File: src/rtl/la_udp_pkt_framer.sv
// UDP packet framer: slices a capture stream from the sample FIFO into
// packets of up to PKT_PAYLOAD bytes, each preceded by a 4-byte header
// (sequence number, payload length), with an idle gap between packets.
module la_udp_pkt_framer #(
  parameter int PKT_PAYLOAD = 1024,
  parameter int GAP_CYCLES  = 64
) (
  input  logic        clk,
  input  logic        rst_n,
  input  logic        sample_run,
  input  logic [31:0] sample_num,
  input  logic        dout_done,
  output logic        fifo_ren,
  input  logic [7:0]  fifo_data,
  input  logic        almost_empty,
  output logic        tx_req,
  input  logic        tx_ack,
  output logic [15:0] tx_len,
  output logic        tx_valid,
  input  logic        tx_ready,
  output logic        tx_last,
  output logic [7:0]  tx_data,
  output logic        ethernet_read_done,
  output logic        busy
);

  typedef enum logic [2:0] {
    S_IDLE, S_WAIT, S_REQ, S_HDR, S_PAY, S_GAP, S_DONE
  } state_t;

  localparam logic [15:0] GAP_LAST = 16'(GAP_CYCLES - 1);
  localparam logic [15:0] MAX_PAY  = 16'(PKT_PAYLOAD);

  state_t      state, state_nxt;
  logic        run_d, armed;
  logic [31:0] remaining;
  logic [15:0] seq, plen, issued, gap_cnt;
  logic [1:0]  hdr_idx;
  logic        done_r;

  // Read pipeline: a byte requested this cycle lands in the skid buffer next cycle.
  logic        rd_vld_p1, rd_last_p1;
  // Two-entry skid buffer; entry 0 is the head that drives the stream.
  logic [7:0]  buf_data_p0, buf_data_p1;
  logic        buf_last_p0, buf_last_p1;
  logic [1:0]  buf_cnt;

  logic        start, start_ok, readable, pop, push, push_last, pay_end, room;
  logic        hdr_push;
  logic [7:0]  hdr_byte, push_data;
  logic [2:0]  occ;

  // Payload length of the next packet: the remaining count saturated at PKT_PAYLOAD.
  function automatic logic [15:0] clamp_len(input logic [31:0] rem);
    if (rem < {16'd0, MAX_PAY}) return rem[15:0];
    return MAX_PAY;
  endfunction

  // armed blocks a start until sample_run has been seen low after reset.
  assign start     = sample_run & ~run_d & armed;
  assign start_ok  = start && (state == S_IDLE || state == S_DONE);
  assign readable  = !almost_empty || dout_done;
  assign tx_valid  = (buf_cnt != 2'd0);
  assign tx_data   = buf_data_p0;
  assign tx_last   = buf_last_p0 & tx_valid;
  assign pop       = tx_valid && tx_ready;
  // Occupancy after this cycle's pop, counting the byte already in flight.
  assign occ       = {1'b0, buf_cnt} + {2'b00, rd_vld_p1} - {2'b00, pop};
  assign room      = (occ < 3'd2);
  assign push      = hdr_push || rd_vld_p1;
  assign push_data = hdr_push ? hdr_byte : fifo_data;
  assign push_last = hdr_push ? 1'b0 : rd_last_p1;
  assign pay_end   = (state == S_PAY) && pop && buf_last_p0;
  assign ethernet_read_done = done_r;

  // State register.
  always_ff @(posedge clk or negedge rst_n) begin
    if (!rst_n) state <= S_IDLE;
    else        state <= state_nxt;
  end

  // Next-state logic.
  always_comb begin
    state_nxt = state;
    case (state)
      S_IDLE, S_DONE: if (start_ok) state_nxt = (sample_num == 32'd0) ? S_DONE : S_WAIT;
      S_WAIT: if (readable) state_nxt = S_REQ;
      S_REQ:  if (tx_ack) state_nxt = S_HDR;
      S_HDR:  if (hdr_push && hdr_idx == 2'd3) state_nxt = S_PAY;
      S_PAY:  if (pay_end) state_nxt = (remaining == {16'd0, plen}) ? S_DONE : S_GAP;
      S_GAP:  if (gap_cnt == GAP_LAST) state_nxt = S_WAIT;
      default: state_nxt = S_IDLE;
    endcase
  end

  // Per-state outputs: request, header push, FIFO read strobe, busy.
  always_comb begin
    tx_req   = 1'b0;
    tx_len   = '0;
    busy     = 1'b1;
    fifo_ren = 1'b0;
    hdr_push = 1'b0;
    case (hdr_idx)
      2'd0:    hdr_byte = seq[15:8];
      2'd1:    hdr_byte = seq[7:0];
      2'd2:    hdr_byte = plen[15:8];
      default: hdr_byte = plen[7:0];
    endcase
    case (state)
      S_IDLE, S_DONE: busy = 1'b0;
      S_REQ: begin
        tx_req = 1'b1;
        tx_len = plen + 16'd4;
      end
      S_HDR: hdr_push = room;
      S_PAY: fifo_ren = (issued < plen) && readable && room;
      default: ;
    endcase
  end

  // Start edge detection and transfer bookkeeping (remaining bytes, sequence, done flag).
  always_ff @(posedge clk or negedge rst_n) begin
    if (!rst_n) begin
      run_d     <= 1'b0;
      armed     <= 1'b0;
      remaining <= '0;
      seq       <= '0;
      plen      <= '0;
      done_r    <= 1'b0;
    end else begin
      run_d <= sample_run;
      armed <= armed | ~sample_run;
      if (state == S_WAIT) plen <= clamp_len(remaining);
      if (start_ok) begin
        remaining <= sample_num;
        seq       <= '0;
        done_r    <= 1'b0;
      end else begin
        if (pay_end) begin
          remaining <= remaining - {16'd0, plen};
          seq       <= seq + 16'd1;
        end
        if (state == S_DONE) done_r <= 1'b1;
      end
    end
  end

  // Per-packet counters: header index, payload reads issued, gap length.
  always_ff @(posedge clk or negedge rst_n) begin
    if (!rst_n) begin
      hdr_idx <= '0;
      issued  <= '0;
      gap_cnt <= '0;
    end else begin
      if (state != S_HDR) hdr_idx <= '0;
      else if (hdr_push)  hdr_idx <= hdr_idx + 2'd1;
      if (state != S_PAY) issued <= '0;
      else if (fifo_ren)  issued <= issued + 16'd1;
      if (state != S_GAP) gap_cnt <= '0;
      else                gap_cnt <= gap_cnt + 16'd1;
    end
  end

  // Read pipeline and skid buffer; the head entry holds still while stalled.
  always_ff @(posedge clk or negedge rst_n) begin
    if (!rst_n) begin
      rd_vld_p1   <= 1'b0;
      rd_last_p1  <= 1'b0;
      buf_data_p0 <= '0;
      buf_data_p1 <= '0;
      buf_last_p0 <= 1'b0;
      buf_last_p1 <= 1'b0;
      buf_cnt     <= '0;
    end else begin
      rd_vld_p1  <= fifo_ren;
      rd_last_p1 <= fifo_ren && (issued == plen - 16'd1);
      case ({push, pop})
        2'b10: begin
          if (buf_cnt == 2'd0) begin
            buf_data_p0 <= push_data;
            buf_last_p0 <= push_last;
          end else begin
            buf_data_p1 <= push_data;
            buf_last_p1 <= push_last;
          end
          buf_cnt <= buf_cnt + 2'd1;
        end
        2'b01: begin
          buf_data_p0 <= buf_data_p1;
          buf_last_p0 <= buf_last_p1;
          buf_cnt     <= buf_cnt - 2'd1;
        end
        2'b11: begin
          if (buf_cnt == 2'd1) begin
            buf_data_p0 <= push_data;
            buf_last_p0 <= push_last;
          end else begin
            buf_data_p0 <= buf_data_p1;
            buf_last_p0 <= buf_last_p1;
            buf_data_p1 <= push_data;
            buf_last_p1 <= push_last;
          end
        end
        default: ;
      endcase
    end
  end

endmodule

File: config.mk
export PLATFORM = asap7
export DESIGN_NAME = la_udp_pkt_framer
export DESIGN_NICKNAME = d
export VERILOG_FILES = /design/src/rtl/la_udp_pkt_framer.sv
export SDC_FILE = /design/constraint.sdc
export NUM_CORES = 1
export LEC_CHECK = 0
export BUFFER_PORTS_ARGS = -buffer_cell BUFx2_ASAP7_75t_R
export CORE_ASPECT_RATIO = 0.8
export CORE_MARGIN = 2.5
export CORE_UTILIZATION = 30
export CORNER = TC
export DETAILED_ROUTE_END_ITERATION = 7
export HOLD_SLACK_MARGIN = 5.0
export MAX_ROUTING_LAYER = M5
export PLACE_DENSITY = 0.58
export SYNTH_ARGS = -nofsm -noshare
export SYNTH_HDL_FRONTEND = slang
export SYNTH_SLANG_ARGS = --single-unit
File: constraint.sdc
# times in ps, capacitances in fF
create_clock -name clk -period 483 [get_ports clk]
set_clock_uncertainty 20 [all_clocks]
set_input_delay 24.15 -clock clk [delete_from_list [all_inputs] [get_ports clk]]
set_output_delay 24.15 -clock clk [all_outputs]
set_load 2 [all_outputs]
File: asap7_excerpts/config.mk
# Some lines of asap7/config.mk
# The design's config.mk overrides what is set with ?=.
export DONT_USE_CELLS          = *x1p*_ASAP7* *xp*_ASAP7*
export DONT_USE_CELLS          += SDF* ICG*
export IO_PLACER_H             ?= M4
export IO_PLACER_V             ?= M5
export MIN_ROUTING_LAYER       ?= M2
export MIN_CLK_ROUTING_LAYER   ?= M4
export MAX_ROUTING_LAYER       ?= M7
File: asap7_excerpts/tech.lef
# Some lines of asap7/lef/asap7_tech_1x_201209.lef
LAYER M2
  TYPE ROUTING ;
  DIRECTION HORIZONTAL ;
  WIDTH 0.018 ;
  PITCH 0.045 0.036 ;
END M2
LAYER M3
  TYPE ROUTING ;
  DIRECTION VERTICAL ;
  PITCH 0.036 ;
  WIDTH 0.018 ;
END M3
LAYER M4
  TYPE ROUTING ;
  DIRECTION HORIZONTAL ;
  PITCH 0.048 ;
  WIDTH 0.024 ;
END M4
LAYER M5
  TYPE ROUTING ;
  DIRECTION VERTICAL ;
  PITCH 0.048 ;
  WIDTH 0.024 ;
END M5
LAYER M6
  TYPE ROUTING ;
  DIRECTION HORIZONTAL ;
  PITCH 0.064 ;
  WIDTH 0.032 ;
END M6
LAYER M7
  TYPE ROUTING ;
  DIRECTION VERTICAL ;
  PITCH 0.064 ;
  WIDTH 0.032 ;
  TYPE ROUTING ;
  DIRECTION VERTICAL ;
END M7
# Some lines of asap7/lef/asap7sc7p5t_28_R_1x_220121a.lef
SITE asap7sc7p5t
  CLASS CORE ;
  SIZE 0.054 BY 0.270 ;
END asap7sc7p5t
File: asap7_excerpts/setRC.tcl
# Some lines of asap7/setRC.tcl
# Resistance in kohm and capacitance in fF, per um of wire. Final timing uses extracted values instead.
set_layer_rc -layer M2 -resistance 4.62311E-02 -capacitance 1.84542E-01
set_layer_rc -layer M3 -resistance 3.63251E-02 -capacitance 1.53955E-01
set_layer_rc -layer M4 -resistance 2.03083E-02 -capacitance 1.89434E-01
set_layer_rc -layer M5 -resistance 1.93005E-02 -capacitance 1.71593E-01
set_layer_rc -layer M6 -resistance 1.18619E-02 -capacitance 1.76146E-01
set_layer_rc -layer M7 -resistance 1.25311E-02 -capacitance 1.47030E-01
set_wire_rc -signal -resistance 3.23151E-02 -capacitance 1.73323E-01
set_wire_rc -clock -resistance 5.13971E-02 -capacitance 1.44549E-01
File: asap7_excerpts/cells.lib
/* Parts of the Liberty data used for synthesis and timing (excerpt, values as in the source). It
   holds, for a selection of cell families, the type with the most total area after synthesis. Some
   cells of the worst setup path after synthesis are included. Some of that path's arcs have their
   delay table, in full. Where several tables fit an arc's edges, the slowest sets its delay; tables
   that set no delay on this path are left out. The other tables are samples, cut to their first
   index points. Units and nominal conditions, the same in each file, are given once. Everything
   else is left out. */
/* asap7/lib/NLDM/asap7sc7p5t_SEQ_RVT_TT_nldm_220123.lib */
library (asap7sc7p5t_SEQ_RVT_TT_nldm_220123) {
  delay_model : table_lookup;
  capacitive_load_unit (1,ff);
  leakage_power_unit : "1pW";
  time_unit : "1ps";
  voltage_unit : "1V";
  nom_temperature : 25;
  nom_voltage : 0.7;
  operating_conditions (PVT_0P7V_25C) {
    process : 1;
    temperature : 25;
    voltage : 0.7;
  }
  power_lut_template (passive_power_template_7x1) {
    variable_1 : input_transition_time;
  }
  cell (DFFASRHQNx1_ASAP7_75t_R) {
    area : 0.37908;
    leakage_power () {
      value : 288.555;
    }
    pin (QN) {
      direction : output;
      function : "IQN";
    }
    pin (CLK) {
      direction : input;
      capacitance : 0.462899;
      rise_capacitance : 0.462899;
      fall_capacitance : 0.461096;
      internal_power () {
        when : "(!D * !RESETN * !SETN * !QN)";
        rise_power (passive_power_template_7x1) {
          index_1 ("5, 10");
          values ( \
            "0.267014, 0.264108" \
          );
        }
      }
    }
    pin (D) {
      direction : input;
      capacitance : 0.561679;
      rise_capacitance : 0.561679;
      fall_capacitance : 0.558755;
    }
    pin (RESETN) {
      direction : input;
      capacitance : 0.73979;
      rise_capacitance : 0.73979;
      fall_capacitance : 0.737324;
    }
    pin (SETN) {
      direction : input;
      capacitance : 1.07945;
      rise_capacitance : 1.07724;
      fall_capacitance : 1.07945;
    }
    ff (IQN,IQNN) {
      clear : "!SETN";
      clocked_on : "CLK";
      next_state : "!D";
      preset : "!RESETN";
    }
  }
}
/* asap7/lib/NLDM/asap7sc7p5t_SIMPLE_RVT_TT_nldm_211120.lib.gz */
library (asap7sc7p5t_SIMPLE_RVT_TT_nldm_211120) {
  lu_table_template (delay_template_7x7_x1) {
    variable_1 : input_net_transition;
    variable_2 : total_output_net_capacitance;
  }
  cell (AND2x4_ASAP7_75t_R) {
    area : 0.1458;
    pin (Y) {
      direction : output;
      function : "(A * B)";
      timing () {
        related_pin : "B";
        timing_sense : positive_unate;
        timing_type : combinational;
        cell_rise (delay_template_7x7_x1) {
          index_1 ("5, 10, 20, 40, 80, 160, 320");
          index_2 ("2.88, 5.76, 11.52, 23.04, 46.08, 92.16, 184.32");
          values ( \
            "18.6756, 22.2682, 28.5449, 40.2857, 63.2685, 109.031, 200.424", \
            "20.1789, 23.7591, 30.0405, 41.7883, 64.7817, 110.548, 201.936", \
            "23.3771, 26.9482, 33.2286, 44.9868, 67.9941, 113.772, 205.17", \
            "28.2726, 31.9331, 38.3142, 50.109, 73.11, 118.879, 210.289", \
            "34.775, 38.4717, 44.768, 56.6828, 79.77, 125.643, 216.998", \
            "43.2358, 47.1337, 53.5716, 65.3114, 88.4222, 134.665, 225.958", \
            "53.4335, 57.8262, 64.5998, 76.3532, 99.2799, 145.099, 236.736" \
          );
        }
      }
    }
    pin (A) {
      direction : input;
      capacitance : 1.02282;
      rise_capacitance : 1.02282;
      fall_capacitance : 1.00014;
    }
    pin (B) {
      direction : input;
      capacitance : 0.986417;
      rise_capacitance : 0.98545;
      fall_capacitance : 0.986417;
    }
  }
  cell (AND3x1_ASAP7_75t_R) {
    area : 0.08748;
    leakage_power () {
      value : 100.76;
    }
    pin (Y) {
      direction : output;
      function : "(A * B * C)";
    }
    pin (A) {
      direction : input;
      capacitance : 0.589755;
      rise_capacitance : 0.589102;
      fall_capacitance : 0.589755;
    }
    pin (B) {
      direction : input;
      capacitance : 0.553015;
      rise_capacitance : 0.553015;
      fall_capacitance : 0.541101;
    }
    pin (C) {
      direction : input;
      capacitance : 0.55229;
      rise_capacitance : 0.55229;
      fall_capacitance : 0.539277;
    }
  }
  cell (NAND2x1_ASAP7_75t_R) {
    area : 0.08748;
    leakage_power () {
      value : 91.2355;
    }
    pin (Y) {
      direction : output;
      function : "(!A) + (!B)";
    }
    pin (A) {
      direction : input;
      capacitance : 0.990183;
      rise_capacitance : 0.990183;
      fall_capacitance : 0.953971;
    }
    pin (B) {
      direction : input;
      capacitance : 0.990331;
      rise_capacitance : 0.988843;
      fall_capacitance : 0.990331;
    }
  }
  cell (OR5x1_ASAP7_75t_R) {
    area : 0.11664;
    pin (Y) {
      direction : output;
      function : "(A) + (B) + (C) + (D) + (E)";
      timing () {
        related_pin : "E";
        timing_sense : positive_unate;
        timing_type : combinational;
        cell_fall (delay_template_7x7_x1) {
          index_1 ("5, 10, 20, 40, 80, 160, 320");
          index_2 ("0.72, 1.44, 2.88, 5.76, 11.52, 23.04, 46.08");
          values ( \
            "45.4282, 49.9858, 57.2298, 69.0952, 89.6148, 127.793, 202.651", \
            "46.5301, 51.051, 58.3369, 70.1981, 90.7104, 128.885, 203.747", \
            "48.4148, 52.9409, 60.2208, 72.0801, 92.6114, 130.787, 205.631", \
            "51.6454, 56.1852, 63.4548, 75.3126, 95.836, 134.026, 208.878", \
            "56.4926, 61.1164, 68.4875, 80.4544, 101.062, 139.182, 214.048", \
            "62.7173, 67.5539, 75.1443, 87.3886, 108.389, 146.953, 221.826", \
            "71.0968, 76.2651, 84.3625, 97.1768, 118.579, 157.382, 232.573" \
          );
        }
      }
    }
    pin (A) {
      direction : input;
      capacitance : 0.516661;
      rise_capacitance : 0.516661;
      fall_capacitance : 0.515297;
    }
    pin (B) {
      direction : input;
      capacitance : 0.469667;
      rise_capacitance : 0.458156;
      fall_capacitance : 0.469667;
    }
    pin (C) {
      direction : input;
      capacitance : 0.468006;
      rise_capacitance : 0.456165;
      fall_capacitance : 0.468006;
    }
    pin (D) {
      direction : input;
      capacitance : 0.468636;
      rise_capacitance : 0.457041;
      fall_capacitance : 0.468636;
    }
    pin (E) {
      direction : input;
      capacitance : 0.505944;
      rise_capacitance : 0.493509;
      fall_capacitance : 0.505944;
    }
  }
  cell (XOR2x2_ASAP7_75t_R) {
    area : 0.16038;
    pin (Y) {
      direction : output;
      function : "(A * !B) + (!A * B)";
      timing () {
        related_pin : "B";
        timing_sense : negative_unate;
        timing_type : combinational;
        when : "A";
        cell_rise (delay_template_7x7_x1) {
          index_1 ("5, 10, 20, 40, 80, 160, 320");
          index_2 ("1.44, 2.88, 5.76, 11.52, 23.04, 46.08, 92.16");
          values ( \
            "32.5345, 36.3248, 42.84, 54.7157, 77.7193, 123.356, 214.509", \
            "34.2749, 38.0655, 44.5554, 56.4433, 79.4343, 125.095, 216.234", \
            "37.7394, 41.5295, 48.0387, 59.902, 82.9035, 128.555, 219.702", \
            "43.6157, 47.4716, 53.9766, 65.8144, 88.7999, 134.452, 225.6", \
            "52.0016, 55.7896, 62.2897, 74.1808, 97.1982, 142.854, 233.986", \
            "63.9462, 67.7605, 74.2719, 86.1931, 109.219, 154.952, 246.014", \
            "81.2097, 85.0174, 91.5746, 103.507, 126.559, 172.199, 263.328" \
          );
        }
      }
    }
    pin (A) {
      direction : input;
      capacitance : 0.920837;
      rise_capacitance : 0.839147;
      fall_capacitance : 0.920837;
    }
    pin (B) {
      direction : input;
      capacitance : 0.972031;
      rise_capacitance : 0.972031;
      fall_capacitance : 0.964337;
    }
  }
}
### After elaboration in Yosys (flattened, before gate mapping)

Index checks and enable logic that the tools add are counted.

* flip-flop bits (word level): 126
* input port bits: 47
* output and inout port bits: 30
* word-level logic and storage cells: 138

* add/subtract/negate cells: 11
* magnitude comparators: 3
* equality and inequality tests: 28
* mux-type cells: 45
* bitwise gates (word level): 6
* reduce and logical (&&, ||, !) cells: 28

Operator list (number)
* 16-bit two-way mux: 8
* 32-bit two-way mux: 2
* 16-bit by 1-bit adder with 16-bit output (second input constant): 3
* 8-bit case mux with 3 select lines: 2
* 8-bit two-way mux: 5
* 32-bit by 16-bit == test with 1-bit output: 1
* 32-bit zero test: 1
* 32-bit by 11-bit less-than comparator with 1-bit output (second input constant): 1
* 32-bit by 16-bit subtractor with 32-bit output: 1
* 3-bit two-way mux: 7
* 2-bit inequality test (second input constant): 9
* 3-bit case mux with 6 select lines: 1
* 16-bit by 3-bit adder with 16-bit output (second input constant): 1
* 16-bit == test: 1
* 16-bit by 6-bit == test with 1-bit output (second input constant): 1
* 16-bit less-than comparator: 1
* 8-bit case mux with 2 select lines: 1
* 16-bit by 1-bit subtractor with 16-bit output (second input constant): 1
* 2-bit nonzero test: 7
* 1-bit two-way mux: 13
* 3-bit == test (second input constant): 3
* 2-bit == test (second input constant): 4
* 1-bit logical AND: 8
* 2-bit by 1-bit == test with 1-bit output (second input constant): 3
* 25 further kinds: 36

### Longest topological paths before layout

* depth after elaboration: 9
* depth in mapped cells: 11
* depth with buffers taken out: 10

### Least setup slack after synthesis

OpenSTA, ideal clock, no wires.

* path kind: register to register
* start: register gap_cnt[0]
* end: register gap_cnt[15]
* arrival: 384.4 ps
* path slack: 60.1 ps
* stages on the path, launching flop included: 9
* clock period less this slack: 422.9 ps
* path through: DFFASRHQNx1 > OR5x1 > OR4x1 > OR3x1 > OR2x2 > OR3x1 > OR3x1 > XOR2x2 > AND2x4

* word-level cells in the longest chain between the ends: 2

Ends and longest elaborated chain
* start, declared: line 37 `logic [15:0] seq, plen, issued, gap_cnt;`
* start signal, assigned: line 160 `else gap_cnt <= gap_cnt + 16'd1;`
* 16-bit by 1-bit adder with 16-bit output: line 160
* 16-bit two-way mux: line 159 `if (state != S_GAP) gap_cnt <= '0;`

Every way passes these cells.
A chain may end at the register's enable or synchronous reset.

### Worst setup path in the final report

* start: register state[2]
* end: output port fifo_ren

* word-level cells in the longest chain between the ends: 2

Ends and longest elaborated chain
* start, declared: line 34 `state_t state, state_nxt;`
* start signal, assigned: line 79 `else state <= state_nxt;`
* 3-bit == test: line 109 `case (state)`
* 1-bit two-way mux: line 109
* end, declared: line 13 `output logic fifo_ren,`

Every way passes these cells.

### Cells and area after synthesis, for the excerpt's cell types

Cells by type
* DFFASRHQNx1: number 121, area 45.869 sq um
* NAND2x1: number 74, area 6.474 sq um
* AND3x1: number 72, area 6.299 sq um
* XOR2x2: number 17, area 2.726 sq um
* OR5x1: number 9, area 1.050 sq um
* AND2x4: number 1, area 0.146 sq um
* types not in the excerpt (35): number 649, area 62.854 sq um
* all cells: number 943, area 125.417 sq um

### Worst setup path after synthesis, arc by arc

OpenSTA, ideal clock, no wires.

* path kind: register to register
* clock arrival at the launching flip-flop: 0.0 ps

Arc by arc
* DFFASRHQNx1: timing arc CLK->QN, edge in and out rise->fall, slew at the input 0.0 ps, output load 3.45 fF, cell delay 68.1 ps
* OR5x1: timing arc E->Y, edge in and out fall->fall, slew at the input 41.8 ps, output load 3.17 fF, cell delay 64.9 ps
* OR4x1: timing arc D->Y, edge in and out fall->fall, slew at the input 33.4 ps, output load 2.60 fF, cell delay 51.2 ps
* OR3x1: timing arc C->Y, edge in and out fall->fall, slew at the input 27.0 ps, output load 2.05 fF, cell delay 38.6 ps
* OR2x2: timing arc B->Y, edge in and out fall->fall, slew at the input 21.1 ps, output load 3.01 fF, cell delay 31.4 ps
* OR3x1: timing arc C->Y, edge in and out fall->fall, slew at the input 16.8 ps, output load 3.01 fF, cell delay 40.5 ps
* OR3x1: timing arc C->Y, edge in and out fall->fall, slew at the input 27.3 ps, output load 1.51 fF, cell delay 36.4 ps
* XOR2x2: timing arc B->Y, edge in and out fall->rise, slew at the input 17.8 ps, output load 0.99 fF, cell delay 35.8 ps
* AND2x4: timing arc B->Y, edge in and out rise->rise, slew at the input 10.8 ps, output load 0.56 fF, cell delay 17.6 ps

* arrival: 384.4 ps
* required time: 444.5 ps
* path slack: 60.1 ps

==> metrics.txt <==
Power per Cell Area ~4300 mW/mm²; Die Wd 27.9 µm; CTS clk-pin slew, worst paths 12 ps; R2R cell count 8; hold depth 5; # rows 66; post-placement worst setup slack ~47 ps; 1st-pass router iterations 4; HP Class input pin to flop; crit share post-route 95.9%; Yosys top cell by area DFFASRHQNx1; Yosys cell types 41; fin. max-slew vios 0; total number of vias between 10,000 and 15,000; synthesized area roughly 130 µm²; Synth Instances between 900 and 1,000; # setup viols final 0; Warnings, synthesis 1; first-pass GRT wire length 4980 µm; Root Buffer BUFx8; worst skew pair latency between 80 and 90 ps; gpl congestion 0.637; Final ANT Viol Nets 0; number of CTS-inserted buffers 17; Hold Path Sink remaining[0]$_DFFE_PN0P_; starting DRC count in detailed routing 322; nets@finish 1,305; Mean Syn Cell Area roughly 0.13 µm²; Port Buf Inserts slightly above 70; CTS Sinks between 100 and 150; vias per std cell around 7.4; dpl hpwl about 2400 µm; most numerous cell in the Yosys netlist DFFASRHQNx1; r2r setup slk approximately 41 ps; crit path kind flop to output pin; Slew HR between 40 and 50%; largest net degree at the start of global routing 59; CTS tree done; share of async-settable or async-resettable flops after synthesis between 90% and 100%; Overall Global Routing Usage 7.93%; Storage cell area 45.9 µm²; Post-Place Cells between 1,000 and 1,500; area delta synth->final 23.3%; Setup crit end kind output pin; Fmax achieved 2160 MHz; Worst path max stage delay between 60 and 70 ps; crit-path max FO 10; diode count 0; die area roughly 650 µm²; status finished clean; CP max stage cell DFFASRHQNx1; Final Hold Viols 0; Initial Utilization a little under a third; Tmin final 463 ps; Setup TNS Final 0 ps; Placeable Area 406 µm²; Post-route DRC 0; worst slew pin tran around 160 ps; Lkg Pwr between 100 and 150 nW; beginning of the worst hold path sample_num[0]; startpoint class of the critical path flop; sequential area share after synthesis 36.6%; Max-Cap Viols 0; num ports 77; H-Tree Depth 4; Crit path arrival time 419 ps; number of synthesized register bits ~120; Synth top area share roughly 37%; final setup margin a little under 20 ps; Longest Clk Path Bufs 2; VDD IR max around 2.1 mV; fraction of layout cells with a size suffix above 1 between 30% and 40%; Finished Layout Cells roughly 1,400; hold slack slightly above 8 ps; Post-synth top cells DFFASRHQNx1, INVx1, NAND2x1; RSZ-0062 raised after global routing false; ranking of synthesized cells by area DFFASRHQNx1, NAND2x1, AND3x1; die height roughly 23 µm; Fillers about 2,000; r2r startpoint gap_cnt[0]$_DFF_PN0_; GRT Residual Overflow 0; critical path cell sequence BUFx3, INVx1, AND3x1, OA211x2, OA211x2, NAND2x1, INVx1, BUFx2; routed length per instance 2.36 µm; Multi-input gate area around 71 µm²; number of global-route vias before repair about 9,000; ys flop type DFFASRHQNx1; Reg2Reg Capture Point gap_cnt[15]$_DFF_PN0_; Worst Path Required around 440 ps; Routed WL approximately 3300 µm
flip-flops by register name (all words and copies together) (netlist names), 2 cells and up:
register	cells
buf_cnt	2
buf_data_p1	8
gap_cnt	16
hdr_idx	2
issued	16
plen	11
remaining	32
seq	16
state	3
tx_data	8
critical path: cells and delay by family (launching register included):
kind	cells	cell delay (ps)
AO/OA/AOI/OAI	2	88
AND/OR/NAND/NOR	2	59
buffers and inverters	4	126
flip-flops	1	60
routing by layer:
metal	share of wire (%)	wire length, µm	track usage [%]
M7	0	0	-
M6	0	0	-
M5	2.3	77	1.45
M4	9.9	328	1.93
M3	43	1430	10.5
M2	44	1470	15.9
power breakdown:
part	internal [mW]	switching (mW)
combinational	0.0228	0.0268
sequential	0.196	0.00305
clock	0.269	0.153
placed cells by master (no fill, tap or decap), types with 13 or more instances in the layout:
| cell type | n |
|---|---|
| BUFx2 | 197 |
| OA211x2 | 37 |
| OAI21x1 | 27 |
| TIEHIx1 | 121 |
| NAND2x1 | 74 |
| AND2x2 | 56 |
| AOI21x1 | 15 |
| AO21x1 | 67 |
| AO22x1 | 16 |
| BUFx16f | 16 |
| XOR2x2 | 17 |
| DFFASRHQNx1 | 121 |
| BUFx3 | 33 |
| NOR2x1 | 23 |
| OR3x1 | 45 |
| INVx1 | 102 |
| OR2x2 | 19 |
| AND4x1 | 36 |
| XNOR2x2 | 30 |
| OAI22x1 | 13 |
| OA21x2 | 24 |
| AND3x1 | 72 |
per-stage QoR:
stage | utilization [%] | power [mW] | instance area (µm²)
after global placement | 34.0 | 0.238 | 138
after detailed placement | 34.0 | 0.238 | 138
final | 38.1 | 0.671 | 155
after CTS | 38.0 | 0.675 | 154
after floorplan | - | 0.220 | 131
after global routing | 38.1 | 0.689 | 155
kinds of logic after synthesis:
logic type,Yosys count,synth area share [%]
compound gates,242,22.6
fa+ha+maj,7,0.791
other cells,2,0.0698
xor+xnor,48,6.15
simple gates,364,27.0
buf+inv,159,6.88
flops,121,36.6
layout make-up:
type / instances / area share (%)
Multi-Input combinational cell: 661 / 45.8
Sequential cell: 121 / 29.7
Timing Repair Buffer: 229 / 11.2
Clock buffer: 23 / 3.91
Tie cell: 125 / 3.53
Inverter: 102 / 2.88
Tap cell: 132 / 2.49
Clock inverter: 9 / 0.518
timing repair:
action	4_1_cts	5_1_grt
hold buffers	124	0
endpoints found under the setup margin	1	2
endpoints found under the hold margin	110	0
setup buffers	1	6
worst max-delay path by stage:
stage                              start                    end  cells after the start
floorplan           gap_cnt[0]$_DFF_PN0_  gap_cnt[15]$_DFF_PN0_                      8
global placement    gap_cnt[0]$_DFF_PN0_  gap_cnt[15]$_DFF_PN0_                      8
finish              state[2]$_DFFE_PN0P_               fifo_ren                      8
CTS                  plen[4]$_DFFE_PN0P_             tx_len[11]                      7
global route        state[2]$_DFFE_PN0P_               fifo_ren                      8
detailed placement  gap_cnt[0]$_DFF_PN0_  gap_cnt[15]$_DFF_PN0_                      8
Power figures use the tool's default switching activity.
